===== config.mk =====
export PLATFORM = asap7
export DESIGN_NAME = dmem_arbiter
export DESIGN_NICKNAME = d
export VERILOG_FILES = /design/src/rtl/dmem_arbiter.sv
export SDC_FILE = /design/constraint.sdc
export NUM_CORES = 1
export LEC_CHECK = 0
export CAP_MARGIN = 20
export CORE_ASPECT_RATIO = 0.5
export CORE_MARGIN = 1.2
export CORE_UTILIZATION = 35
export CORNER = WC
export CTS_CLUSTER_SIZE = 40
export DETAILED_ROUTE_END_ITERATION = 7
export DONT_BUFFER_PORTS = 1
export GPL_ROUTABILITY_DRIVEN = 0
export HOLD_SLACK_MARGIN = 6.0
export SLEW_MARGIN = 20
export SYNTH_ARGS = -nofsm -noshare
export SYNTH_HDL_FRONTEND = slang
export SYNTH_SLANG_ARGS = --single-unit
export TNS_END_PERCENT = 20

===== constraint.sdc =====
# times in ps, capacitances in fF
create_clock -name clk -period 380 [get_ports clk]
set_input_delay 76 -clock clk [delete_from_list [all_inputs] [get_ports clk]]
set_output_delay 76 -clock clk [all_outputs]
set_load 2 [all_outputs]

===== src/rtl/dmem_arbiter.sv =====
// -----------------------------------------------------------------------------
// dmem_arbiter
// Shares one single-port data memory between two requesters:
//   m0 = CPU load/store unit, m1 = DMA/debug loader.
// A request seen in IDLE is arbitrated and latched. In the next cycle (ACCESS)
// the latched command drives the memory pins. The cycle after that (RESP)
// returns a one-cycle ack with the registered read data. Word addresses below
// 1024 are outside the populated window. They are acked with err and never
// reach the memory.
//
// Ports
//   clk, rst_n                 clock, asynchronous active-low reset
//   mX_req/we/addr/wdata       request side of master X (X = 0, 1)
//   mX_ack/err/rdata           response side of master X, valid in RESP only
//   mem_addr/wdata/write/read  memory command, non-zero only in ACCESS
//   mem_rdata                  combinational memory read data
//   conflict_cnt               saturating count of IDLE cycles with both reqs
// -----------------------------------------------------------------------------
module dmem_arbiter #(
   parameter bit FIXED_PRIO = 1'b0,
   parameter int CNT_W      = 16
) (
   input  logic             clk,
   input  logic             rst_n,
   input  logic             m0_req,
   input  logic             m0_we,
   input  logic [10:0]      m0_addr,
   input  logic [31:0]      m0_wdata,
   output logic             m0_ack,
   output logic             m0_err,
   output logic [31:0]      m0_rdata,
   input  logic             m1_req,
   input  logic             m1_we,
   input  logic [10:0]      m1_addr,
   input  logic [31:0]      m1_wdata,
   output logic             m1_ack,
   output logic             m1_err,
   output logic [31:0]      m1_rdata,
   output logic [10:0]      mem_addr,
   output logic [31:0]      mem_wdata,
   output logic             mem_write,
   output logic             mem_read,
   input  logic [31:0]      mem_rdata,
   output logic [CNT_W-1:0] conflict_cnt
);

   typedef enum logic [1:0] {S_IDLE, S_ACCESS, S_RESP} state_t;

   localparam logic [CNT_W-1:0] CNT_ONE = {{(CNT_W-1){1'b0}}, 1'b1};

   state_t            r_state;
   state_t            w_state_next;
   logic              r_cmd_sel;
   logic              r_cmd_we;
   logic [10:0]       r_cmd_addr;
   logic [31:0]       r_cmd_wdata;
   logic              r_cmd_err;
   logic              r_last_sel;
   logic [31:0]       r_rdata_q;
   logic [CNT_W-1:0]  r_conflict_cnt;

   logic              w_grant_m1;
   logic              w_sel_we;
   logic [10:0]       w_sel_addr;
   logic [31:0]       w_sel_wdata;

   // On a tie, round-robin picks the master that did not win last time.
   // r_last_sel resets to 1, so m0 wins the first tie.
   always_comb begin
      if (m0_req && m1_req)
         w_grant_m1 = FIXED_PRIO ? 1'b0 : ~r_last_sel;
      else
         w_grant_m1 = m1_req;
   end

   assign w_sel_we    = w_grant_m1 ? m1_we    : m0_we;
   assign w_sel_addr  = w_grant_m1 ? m1_addr  : m0_addr;
   assign w_sel_wdata = w_grant_m1 ? m1_wdata : m0_wdata;

   always_ff @(posedge clk or negedge rst_n) begin
      if (!rst_n)
         r_state <= S_IDLE;
      else
         r_state <= w_state_next;
   end

   // Next state and all outputs. The memory pins and the responses are
   // decoded from the state, so they are zero outside their own cycle.
   always_comb begin
      w_state_next = r_state;
      mem_addr     = '0;
      mem_wdata    = '0;
      mem_write    = 1'b0;
      mem_read     = 1'b0;
      m0_ack       = 1'b0;
      m0_err       = 1'b0;
      m0_rdata     = '0;
      m1_ack       = 1'b0;
      m1_err       = 1'b0;
      m1_rdata     = '0;
      case (r_state)
         S_IDLE: begin
            if (m0_req || m1_req)
               w_state_next = S_ACCESS;
         end
         S_ACCESS: begin
            mem_addr     = r_cmd_addr;
            mem_wdata    = r_cmd_wdata;
            mem_write    = r_cmd_we & ~r_cmd_err;
            mem_read     = ~r_cmd_we & ~r_cmd_err;
            w_state_next = S_RESP;
         end
         S_RESP: begin
            if (r_cmd_sel) begin
               m1_ack   = 1'b1;
               m1_err   = r_cmd_err;
               m1_rdata = r_rdata_q;
            end else begin
               m0_ack   = 1'b1;
               m0_err   = r_cmd_err;
               m0_rdata = r_rdata_q;
            end
            w_state_next = S_IDLE;
         end
         default: w_state_next = S_IDLE;
      endcase
   end

   always_ff @(posedge clk or negedge rst_n) begin
      if (!rst_n) begin
         r_cmd_sel      <= 1'b0;
         r_cmd_we       <= 1'b0;
         r_cmd_addr     <= '0;
         r_cmd_wdata    <= '0;
         r_cmd_err      <= 1'b0;
         r_last_sel     <= 1'b1;
         r_rdata_q      <= '0;
         r_conflict_cnt <= '0;
      end else begin
         if (r_state == S_IDLE && m0_req && m1_req && r_conflict_cnt != '1)
            r_conflict_cnt <= r_conflict_cnt + CNT_ONE;
         if (r_state == S_IDLE && (m0_req || m1_req)) begin
            r_cmd_sel   <= w_grant_m1;
            r_last_sel  <= w_grant_m1;
            r_cmd_we    <= w_sel_we;
            r_cmd_addr  <= w_sel_addr;
            r_cmd_wdata <= w_sel_wdata;
            r_cmd_err   <= ~w_sel_addr[10];
         end
         // mem_rdata is only meaningful while mem_read is high. Writes and
         // rejected commands therefore return zero data.
         if (r_state == S_ACCESS)
            r_rdata_q <= (r_cmd_err || r_cmd_we) ? 32'h0 : mem_rdata;
      end
   end

   assign conflict_cnt = r_conflict_cnt;

endmodule

; ---- Word-level counts from Yosys, hierarchy flattened
; Cells that the tools add are included.
[totals]
reg_bits = 97
input_bits = 124
output_inout_bits = 129
wordCells = 51
[classes]
add_sub_neg = 1
n_eq_ne = 4
n_mux = 23
bitwise = 6
reduce_logical = 8
[op_table]
columns = cell, n
row1 = $mux 32, 7
row2 = $mux 11, 2
row3 = $add 16x1->16 const B, 1
row4 = $ne 16x16->1 const B, 1
row5 = $mux 1, 12
row6 = $logic_and 1x1->1, 5
row7 = $not 1->1, 4
row8 = $pmux 2 s2, 1
row9 = $and 1x1->1, 2
row10 = $eq 2x1->1 const B, 1
row11 = $eq 2x2->1 const B, 1
row12 = $logic_not 2->1, 1
row13 = $logic_or 1x1->1, 2
row14 = $mux 2, 1
row15 = $ne 2x2->1 const B, 1

; ---- Logic depth before layout (Yosys ltp)
; Gate-level depths: netlist of run 1.
[logic_depth]
ltp_word = 4
mapped_depth = 6
depth_no_buf = 5

; ---- Worst setup path after synthesis of run 1
; OpenSTA, ideal clock, no wires.
[synth_timing]
path_type = reg-to-reg
startpoint = register r_conflict_cnt[4], in the netlist conflict_cnt[4]
endpoint = register r_conflict_cnt[11], in the netlist conflict_cnt[11]
setup_ps = 37.7
arrival_time_ps = 347.2
required_ps = 342.3
setup_slack_ps = -4.8
path_stages_with_launch = 5
n_path_buf = 0
synth_period_minus_slack_ps = 384.8
path_cell_list = DFFASRHQNx1 > OR4x2 > OR2x2 > OR5x2 > AOI21x1
[synth_between]
elab_chain_cells = 2
elab_cells_between_ends = 3
classes_between = 1 x add/sub / 1 x eq/ne / 1 x reduce/logical
[synth_rtl]
columns = element, line
row1 = from (decl), 60  ; logic [CNT_W-1:0] r_conflict_cnt;
row2 = from (signal assigned), 141  ; r_conflict_cnt <= r_conflict_cnt + CNT_ONE;
row3 = "parallel branches: the longest is 2 deep, another holds $add 16x1->16", -
; Parallel ways; which one is timed is not known.
; A chain may end at the register's enable or synchronous reset.

; ---- Worst setup path after layout of run 1
[layout_timing]
startpoint = register r_state[0]
endpoint = output port m1_rdata[0]
[layout_between]
elab_chain_cells = 2
[layout_rtl]
columns = element, line
row1 = from (decl), 51  ; state_t r_state;
row2 = from (signal assigned), 84  ; r_state <= w_state_next;
row3 = $eq 2x2->1, 101  ; case (r_state)
row4 = $mux 32, 101
row5 = to (decl), 38  ; output logic [31:0] m1_rdata,
; No other way between the ends.

==> results of run 1 <==
-- worst paths after layout --
| kind | startpoint | endpoint | slack (ps) | cells after the start |
|---|---|---|---|---|
| setup reg to reg | r_state[1] | r_cmd_addr[0] | -53 | 8 |
| setup / recovery | r_state[0] | m1_rdata[0] | -77 | 4 |
| max in group asynchronous | rst_n | r_last_sel | 258 | 1 |
| hold reg to reg | r_cmd_wdata[25] | r_cmd_wdata[25] | 87 | 1 |
| min in group asynchronous | rst_n | conflict_cnt[4] | 21 | 1 |
| hold / removal | m0_addr[8] | r_cmd_addr[8] | 10 | 2 |
-- cells in the final DEF, fill, tap and decap left out, types with 4 or more instances in the layout --
cell type / netlist / routed
AOI211x1: 43 / 43
OR4x2: 4 / 4
BUFx6f: 1 / 6
OR3x1: 7 / 6
OA211x2: 45 / 45
AOI21x1: 47 / 47
OR4x1: 6 / 6
XNOR2x2: 4 / 4
NOR2x1: 112 / 81
INVx1: 60 / 57
BUFx2: 42 / 92
NOR2x2: 0 / 31
TIEHIx1: 1 / 97
OA21x2: 4 / 4
DFFASRHQNx1: 97 / 97
BUFx10: 0 / 5
AO22x2: 29 / 29
BUFx8: 0 / 12
BUFx3: 5 / 9
BUFx5: 0 / 4
-- through the flow --
| step | worst slack (ps) | cells | utilization | hold WS, ps | TNS [ps] |
|---|---|---|---|---|---|
| 6_report | -76.87 | 804 | 0.4415 | 10.40 | -8895 |
| 4_1_cts | -75.13 | 802 | 0.4385 | 6.622 | -8925 |
| 3_5_place_dp | -7.776 | 709 | 0.3901 | 50.34 | -182.4 |
| 3_3_place_gp | -5.100 | 709 | 0.3901 | 50.57 | -95.32 |
| 5_1_grt | -87.17 | 804 | 0.4415 | 6.544 | -11361 |
| 2_1_floorplan | -1.609 | 640 | - | 33.16 | -64.75 |
-- layer usage --
layer	global-route usage	wire length (um)	up-vias
M1	-	-	2133
M2	0.1602	752	3265
M3	0.1565	1027	387
M4	0.03627	170	199
M5	0.03730	170	0
M6	0	0	0
M7	0	0	-
-- sequential cells by signal, indices dropped and copies added, names as in the netlist --
register      count
r_cmd_wdata      32
r_rdata_q        32
conflict_cnt     16
r_cmd_addr       11
r_state           2
r_cmd_err         1
r_cmd_sel         1
r_cmd_we          1
r_last_sel        1
-- cell type report --
cell class | count | share of cell area
clock buffer | 12 | 0.02115
clock inverter | 2 | 0.001448
inverter | 60 | 0.02680
multi-input combinational | 338 | 0.4119
sequential | 97 | 0.3653
tap | 78 | 0.02260
tie | 97 | 0.04215
timing repair buffer | 120 | 0.1086
-- cell families (layout without fill, tap and decap cells) --
kind of cell | Yosys count | after routing | synth area share
buffers and inverters | 108 | 194 | 0.07604
XOR/XNOR | 7 | 7 | 0.01415
AO/OA/AOI/OAI | 179 | 179 | 0.2948
flip-flops | 97 | 97 | 0.4460
other | 1 | 97 | 0.0005305
AND/OR/NAND/NOR | 152 | 152 | 0.1685
-- power breakdown --
| part | internal [uW] | switching, uW | total (uW) |
|---|---|---|---|
| registers | 348 | 85.3 | 434 |
| logic | 213 | 335 | 549 |
| clock network | 87.0 | 78.7 | 166 |
| total | 648 | 499 | 1150 |
-- worst max-delay path, stage by stage, from the launching register on --
cell and delay, ps:
DFFASRHQNx1 104, INVx2 27, OR3x2 80, BUFx12f 47
NOR2x1 34
-- repair_timing --
| action | CTS | global route |
|---|---|---|
| hold buffers | 71 | 0 |
| setup buffers | 5 | 0 |
| gates cloned | 3 | 2 |
| hold endpoints to repair | 167 | 0 |
| pin swaps | 18 | 11 |
| setup endpoints to repair | 143 | 183 |
==> flow_summary.ini, run 1 <==
[synthesis]
async_flop_share = 1.000
ys_seq_area_frac = 0.4460
yosysWarnings = 1
synth_top_area_frac = 0.4460
synth_top_cell_by_area = DFFASRHQNx1
synth_area_leaders = DFFASRHQNx1 (45%), NOR2x1 (12%), AOI211x1 (9.1%), AOI21x1 (6.6%), OA211x2 (6.4%)
yosysMostFrequentCell = NOR2x1
ys.flop_type = DFFASRHQNx1
yosysUniqueCellTypes = 33
synth_commonest_cells = NOR2x1 (112), DFFASRHQNx1 (97), INVx1 (60)
syn_area_um2 = 82.45
synth-seq-cells = 97
syn_area_per_cell_um2 = 0.1516
synth_cells = 544

[setup_path]
crit_path_end_kind = output port
crit_type = reg2out
worstPathRequired_ps = 304
cp-start-kind = flip-flop
cp_max_fo = 17
crit_arrival_ps = 381

[routing]
drt_first_pass_iters = 3
drc = 0
via_per_inst = 7.443
wl_per_cell_um = 2.638
ant_nets = 0
totalWireLength_mm = 2.121
via_count = 5984
drtIter0Drc = 125

[clocking]
cts.clk_slew.worst_paths_ps = 27
clock-root-buffer = BUFx8
clock_path_buffers = 2
clk_latency_ps = 80
cts_tree = built
cts_sinks = 97
cts_buffers = 9
htreeDepth = 3

[sta]
max_freq_mhz = 2189
setup_slack_ps = -76.87
rsz0062_at_grt = true
hold_viol_final = 0
worst_pin_slew_ps = 213.8
min_period_over_period = 1.202
finalSetupViolations = 167
fin_skew_ps = 4.784
drv_slew = 0
finalCriticalPeriod_ps = 456.9
timing.slew.headroom = 0.3318

[power]
powerDensity_mw_per_mm2 = 11410
leakage_uw = 0.9693
p_total_uw = 1148
vdd_drop_max_mv = 3.650

[flow_run]
maxCapViolations = 0

[finish]
area_growth_pct = 22.09
design_area_um2 = 100.7
fin_nets = 847
antenna_cells = 0
fill_cells = 1106
multiInputGateArea_um2 = 41.47
drive_gt1_frac = 0.3691
final-seq-area_um2 = 36.77

[floorplanning]
die_area_um2 = 319.5
die_h_um = 13.25
io_pins = 253
rows = 39
die_x_um = 24.11
start_util = 0.3616
core_area_um2 = 228.0

[grt]
grt_pass1_vias = 5791
grt_pass1_wl_mm = 3.206
grt_use_total = 0.07924
grt_max_degree = 98
grt_remaining_overflow = 0

[outcome]
violations = negative setup slack
status = complete, but fails checks

[placed_design]
placed_area_um2 = 88.94
io_buffers = 0
dp_hpwl_mm = 1.518

[min_path]
hold_path.class = in2reg
Note: power is estimated with default switching activity, not from simulation.
==> run 2, diff against run 1 <==
--- a/config.mk
+++ b/config.mk
@@ -15,6 +15,7 @@
 export DONT_BUFFER_PORTS = 1
 export GPL_ROUTABILITY_DRIVEN = 0
 export HOLD_SLACK_MARGIN = 6.0
+export RECOVER_POWER = 50
 export SLEW_MARGIN = 20
 export SYNTH_ARGS = -nofsm -noshare
 export SYNTH_HDL_FRONTEND = slang
==> flow_summary.ini, run 2 (synthesis gave the netlist of run 1 again) <==
[routing]
drt_first_pass_iters = 4
totalWireLength_mm = 2.130
via_per_inst = 7.493
ant_nets = 0
drtIter0Drc = 152
via_count = 6024
wl_per_cell_um = 2.649
drc = 0

[sta]
hold_viol_final = 0
finalSetupViolations = 168
max_freq_mhz = 2183
min_period_over_period = 1.205
tns_ps = -9115
timing.slew.headroom = -1.178
rsz0062_at_grt = true
fin_skew_ps = 5.380
drv_slew = 98
setup_slack_ps = -78.02
finalCriticalPeriod_ps = 458.0
worst_pin_slew_ps = 697.0

[flow_run]
maxCapViolations = 0

[grt]
grt_remaining_overflow = 0
grt_pass1_vias = 5791
grt_pass1_wl_mm = 3.206
grt_use_total = 0.07924
grt_max_degree = 98

[floorplanning]
io_pins = 253
start_util = 0.3616
die_x_um = 24.11
die_h_um = 13.25
rows = 39
core_area_um2 = 228.0
die_area_um2 = 319.5

[clocking]
cts.clk_slew.worst_paths_ps = 28
cts_buffers = 9
cts_sinks = 97
clock-root-buffer = BUFx8
clk_latency_ps = 81
cts_tree = built
clock_path_buffers = 2
htreeDepth = 3

[outcome]
violations = max-slew violations, negative setup slack
status = complete, but fails checks

[power]
leakage_uw = 0.9669
powerDensity_mw_per_mm2 = 11440
vdd_drop_max_mv = 3.649

[setup_path]
cp-start-kind = flip-flop
r2r_slack_ps = -54
cp_max_fo = 17
crit_arrival_ps = 382
crit_path_end_kind = output port
worstPathRequired_ps = 304
crit_type = reg2out

[placed_design]
placed_area_um2 = 88.94
place_ws_ps = -7.776
dp_hpwl_mm = 1.518
io_buffers = 0
placed_cells = 709

[min_path]
hold_path.class = in2reg

[finish]
mostFrequentLayoutCells = DFFASRHQNx1 (97), TIEHIx1 (97), BUFx2 (93), NOR2x1 (81), INVx1 (57)
finalNonFillerCells = 804
fin_nets = 847
area_growth_pct = 21.96
drive_gt1_frac = 0.3691
antenna_cells = 0
design_area_um2 = 100.6
[run 2: cell count changes in the layout (fill, tap and decap cells not counted)]
cell	previous run	this run
BUFx2	92	93
BUFx8	12	11
[run 2: where the power goes]
group / total (uW) / leakage [uW] / internal, uW / switching, uW
registers: 435 / 0.230 / 349 / 85.4
clock network: 166 / 0.0427 / 87.1 / 79.2
logic: 549 / 0.694 / 213 / 336
total: 1150 / 0.967 / 649 / 500
[run 2: cell type report]
class	count	area, um2
tie cells	97	4.243
clock buffers	12	2.129
repair buffers	120	10.83
inverters	60	2.697
well taps	78	2.274
flip-flops and latches	97	36.77
clock inverters	2	0.1458
fillers	1106	127.5
multi-input cells	338	41.47
[run 2: worst paths after layout]
path                                 startpoint              end  depth (start not counted)
worst max-delay path                 r_state[1]      m1_rdata[0]                          4
worst min-delay path                 m0_addr[8]    r_cmd_addr[8]                          2
worst max register to register       r_state[1]    r_cmd_addr[0]                          8
worst min register to register  r_cmd_wdata[25]  r_cmd_wdata[25]                          1
max in group asynchronous                 rst_n       r_last_sel                          1
min in group asynchronous                 rst_n  conflict_cnt[4]                          1
[run 2: critical path, stage by stage (launching register included)]
cell and delay (ps):
DFFASRHQNx1 97, BUFx3 37, OR3x2 78, BUFx12f 47, NOR2x1 35
[run 2: per-layer routing]
metal	track usage	vias to the layer above	wire length, um
M5	0.03730	0	171
M4	0.03627	198	176
M2	0.1602	3293	750
M3	0.1565	400	1031
M1	-	2133	-
M7	0	-	0
M6	0	0	0
[run 2: timing repair]
action                                  4_1_cts  5_1_grt
setup buffers                                 5        0
endpoints found under the setup margin      143      183
pin swaps                                    18       11
gates cloned                                  3        2
hold endpoints to repair                    167        0
hold buffers                                 71        0
[run 2: metrics by stage]
step | hold WS [ps] | total power [uW] | util
after floorplan | 33.16 | 841.5 | -
after global placement | 50.57 | 914.6 | 0.3901
after detailed placement | 50.34 | 920.4 | 0.3901
after CTS | 6.622 | 1151 | 0.4385
after global routing | 6.544 | 1201 | 0.4410
final | 9.371 | 1150 | 0.4410
==> run 3, diff against run 2 <==
--- a/config.mk
+++ b/config.mk
@@ -5,7 +5,10 @@
 export SDC_FILE = /design/constraint.sdc
 export NUM_CORES = 1
 export LEC_CHECK = 0
+export ABC_AREA = 1
 export CAP_MARGIN = 20
+export CELL_PAD_IN_SITES_DETAIL_PLACEMENT = 1
+export CELL_PAD_IN_SITES_GLOBAL_PLACEMENT = 1
 export CORE_ASPECT_RATIO = 0.5
 export CORE_MARGIN = 1.2
 export CORE_UTILIZATION = 35
@@ -15,6 +18,7 @@
 export DONT_BUFFER_PORTS = 1
 export GPL_ROUTABILITY_DRIVEN = 0
 export HOLD_SLACK_MARGIN = 6.0
+export PLACE_DENSITY_LB_ADDON = 0.1
 export RECOVER_POWER = 50
 export SLEW_MARGIN = 20
 export SYNTH_ARGS = -nofsm -noshare
==> flow_summary.ini, run 3 <==
[routing]
dr_wl_m3_mm = 1.095
via_count = 6231
drtIter0Drc = 126
dr_wl_m4_um = 190
top_layer_used = M5
drc = 0
totalWireLength_mm = 2.338
wl_per_cell_um = 2.566
via_per_inst = 6.840
ant_nets = 0
drt_first_pass_iters = 3
m2_length_um = 842

[setup_path]
crit_path_end_kind = output port
rr_startpoint = r_state[0]
r2r_slack_ps = -23
cp_max_fo = 12
r2r_end = conflict_cnt[9]
reg2regPathDepth = 9
crit_type = reg2out
cp-start-kind = flip-flop
worstPathRequired_ps = 304
crit_arrival_ps = 361

[power]
combPwrFrac = 0.512
leakage_uw = 1.228
p_clk_frac = 0.147
powerDensity_mw_per_mm2 = 11520
p_total_uw = 1268
p_sw_uw = 528.8
switching_share = 0.4171
pwr-share-seq = 0.341
vdd_drop_max_mv = 3.173
p_int_uw = 737.8

[finish]
area_growth_pct = 33.69
design_area_um2 = 110.1
drive_gt1_frac = 0.4346
layout_commonest_cell = BUFx2
finalNonFillerCells = 911
fin_nets = 953
antenna_cells = 0
mostFrequentLayoutCells = BUFx2 (151), DFFASRHQNx1 (97), TIEHIx1 (97), AND2x2 (72), NOR2x1 (62)

[synthesis]
yosysUniqueCellTypes = 24
synth-seq-cells = 97
synth_top_cell_by_area = DFFASRHQNx1
ys.flop_type = DFFASRHQNx1
synth_commonest_cells = NOR2x1 (107), DFFASRHQNx1 (97), AND2x2 (75)
synth_area_leaders = DFFASRHQNx1 (45%), NOR2x1 (11%), AND2x2 (8.0%), OAI22x1 (7.8%), OAI21x1 (7.4%)
async_flop_share = 1.000
ys_seq_area_frac = 0.4465
syn_area_um2 = 82.35
syn_area_per_cell_um2 = 0.1450
yosysWarnings = 1
synth_cells = 568
yosysMostFrequentCell = NOR2x1
synth_top_area_frac = 0.4465

[clocking]
clock_path_buffers = 2
cts_buffers = 9
htreeDepth = 3
cts.clk_slew.worst_paths_ps = 26
clock-root-buffer = BUFx8
clk_latency_ps = 80
cts_tree = built
cts_sinks = 97

[floorplanning]
die_area_um2 = 319.1
io_pins = 253
die_x_um = 24.09
die_h_um = 13.25
start_util = 0.3621
rows = 39
core_area_um2 = 227.4

[grt]
grt_max_degree = 98
grt_pass1_vias = 6210
grt_pass1_wl_mm = 3.497
grt_use_total = 0.08728
grt_remaining_overflow = 0

[sta]
worst_pin_slew_ps = 362.4
finalCriticalPeriod_ps = 437.0
setup_slack_ps = -56.96
finalSetupViolations = 152
min_period_over_period = 1.150
fin_skew_ps = 4.223
holdWs_ps = 14.64
rsz0062_at_grt = true
hold_viol_final = 0
max_freq_mhz = 2289
timing.slew.headroom = -0.1324
drv_slew = 52

[outcome]
violations = max-slew violations, negative setup slack
status = complete, but fails checks

[min_path]
hold_start = m1_addr[10]
holdPathEnd = r_cmd_err
hold_path.class = in2reg
worstHoldPathCells = 2

[placed_design]
placed_area_um2 = 90.92
io_buffers = 0
placed_cells = 755
place_ws_ps = 2.952
dp_hpwl_mm = 1.663

[flow_run]
maxCapViolations = 0
run 3: cell types whose count changed after synthesis, moves of 29 or more:
cell	change
AOI211x1	-43
AOI21x1	-46
OAI22x1	+44
AO22x2	-29
OAI21x1	+49
AND2x2	+72
OA211x2	-45
AO22x1	+29
run 3: timing repair:
| item | 4_1_cts | 5_1_grt |
|---|---|---|
| setup buffers | 5 | 4 |
| pin swaps | 1 | 1 |
| gates cloned | 5 | 3 |
| setup endpoints to repair | 114 | 196 |
| hold endpoints to repair | 172 | 10 |
| hold buffers | 119 | 3 |
run 3: kinds of logic after synthesis:
group,share of synthesized area
simple gates,0.2481
flops,0.4465
xor+xnor,0.02532
buf+inv,0.06799
other cells,0.0005312
compound gates,0.2116
run 3: layout make-up:
cell class,instances,area [um2]
Clock buffer,15,2.639
Fill cell,1470,117.4
Inverter,60,2.829
Multi-Input combinational cell,374,43.35
Sequential cell,97,36.77
Tap cell,78,2.274
Tie cell,97,4.243
Timing Repair Buffer,190,17.99
run 3: worst max-delay path by stage:
stage | to | start
detailed placement | conflict_cnt[9] | r_state[0]
global route | m1_rdata[16] | r_state[1]
global placement | conflict_cnt[9] | r_state[0]
finish | m1_rdata[14] | r_state[1]
floorplan | conflict_cnt[10] | conflict_cnt[0]
CTS | mem_wdata[2] | r_state[1]
run 3: metrics by stage:
step	TNS [ps]	utilization
after detailed placement	0	0.3997
after global placement	0	0.3997
after CTS	-4902	0.4651
final	-5594	0.4840
after floorplan	-428.4	-
after global routing	-8227	0.4840
run 3: worst max-delay path, stage by stage, from the launching register on:
cell and delay, ps:
DFFASRHQNx1 99, INVx2 29, BUFx6f 30, AND3x4 48, BUFx12f 33, AND2x2 38
run 3: routing by layer:
layer | global-route usage | vias to the layer above
M6 | 0 | 0
M7 | 0 | -
M3 | 0.1654 | 375
M1 | - | 2255
M2 | 0.1762 | 3390
M5 | 0.04704 | 0
M4 | 0.04333 | 211
run 3: power by group through the flow:
| stage | logic [uW] | clock network (uW) | registers [uW] |
|---|---|---|---|
| 2_1_floorplan | 413 | 0 | 413 |
| 3_3_place_gp | 497 | 0 | 417 |
| 3_5_place_dp | 500 | 0 | 418 |
| 4_1_cts | 588 | 191 | 420 |
| 5_1_grt | 684 | 199 | 439 |
| 6_report | 649 | 186 | 433 |
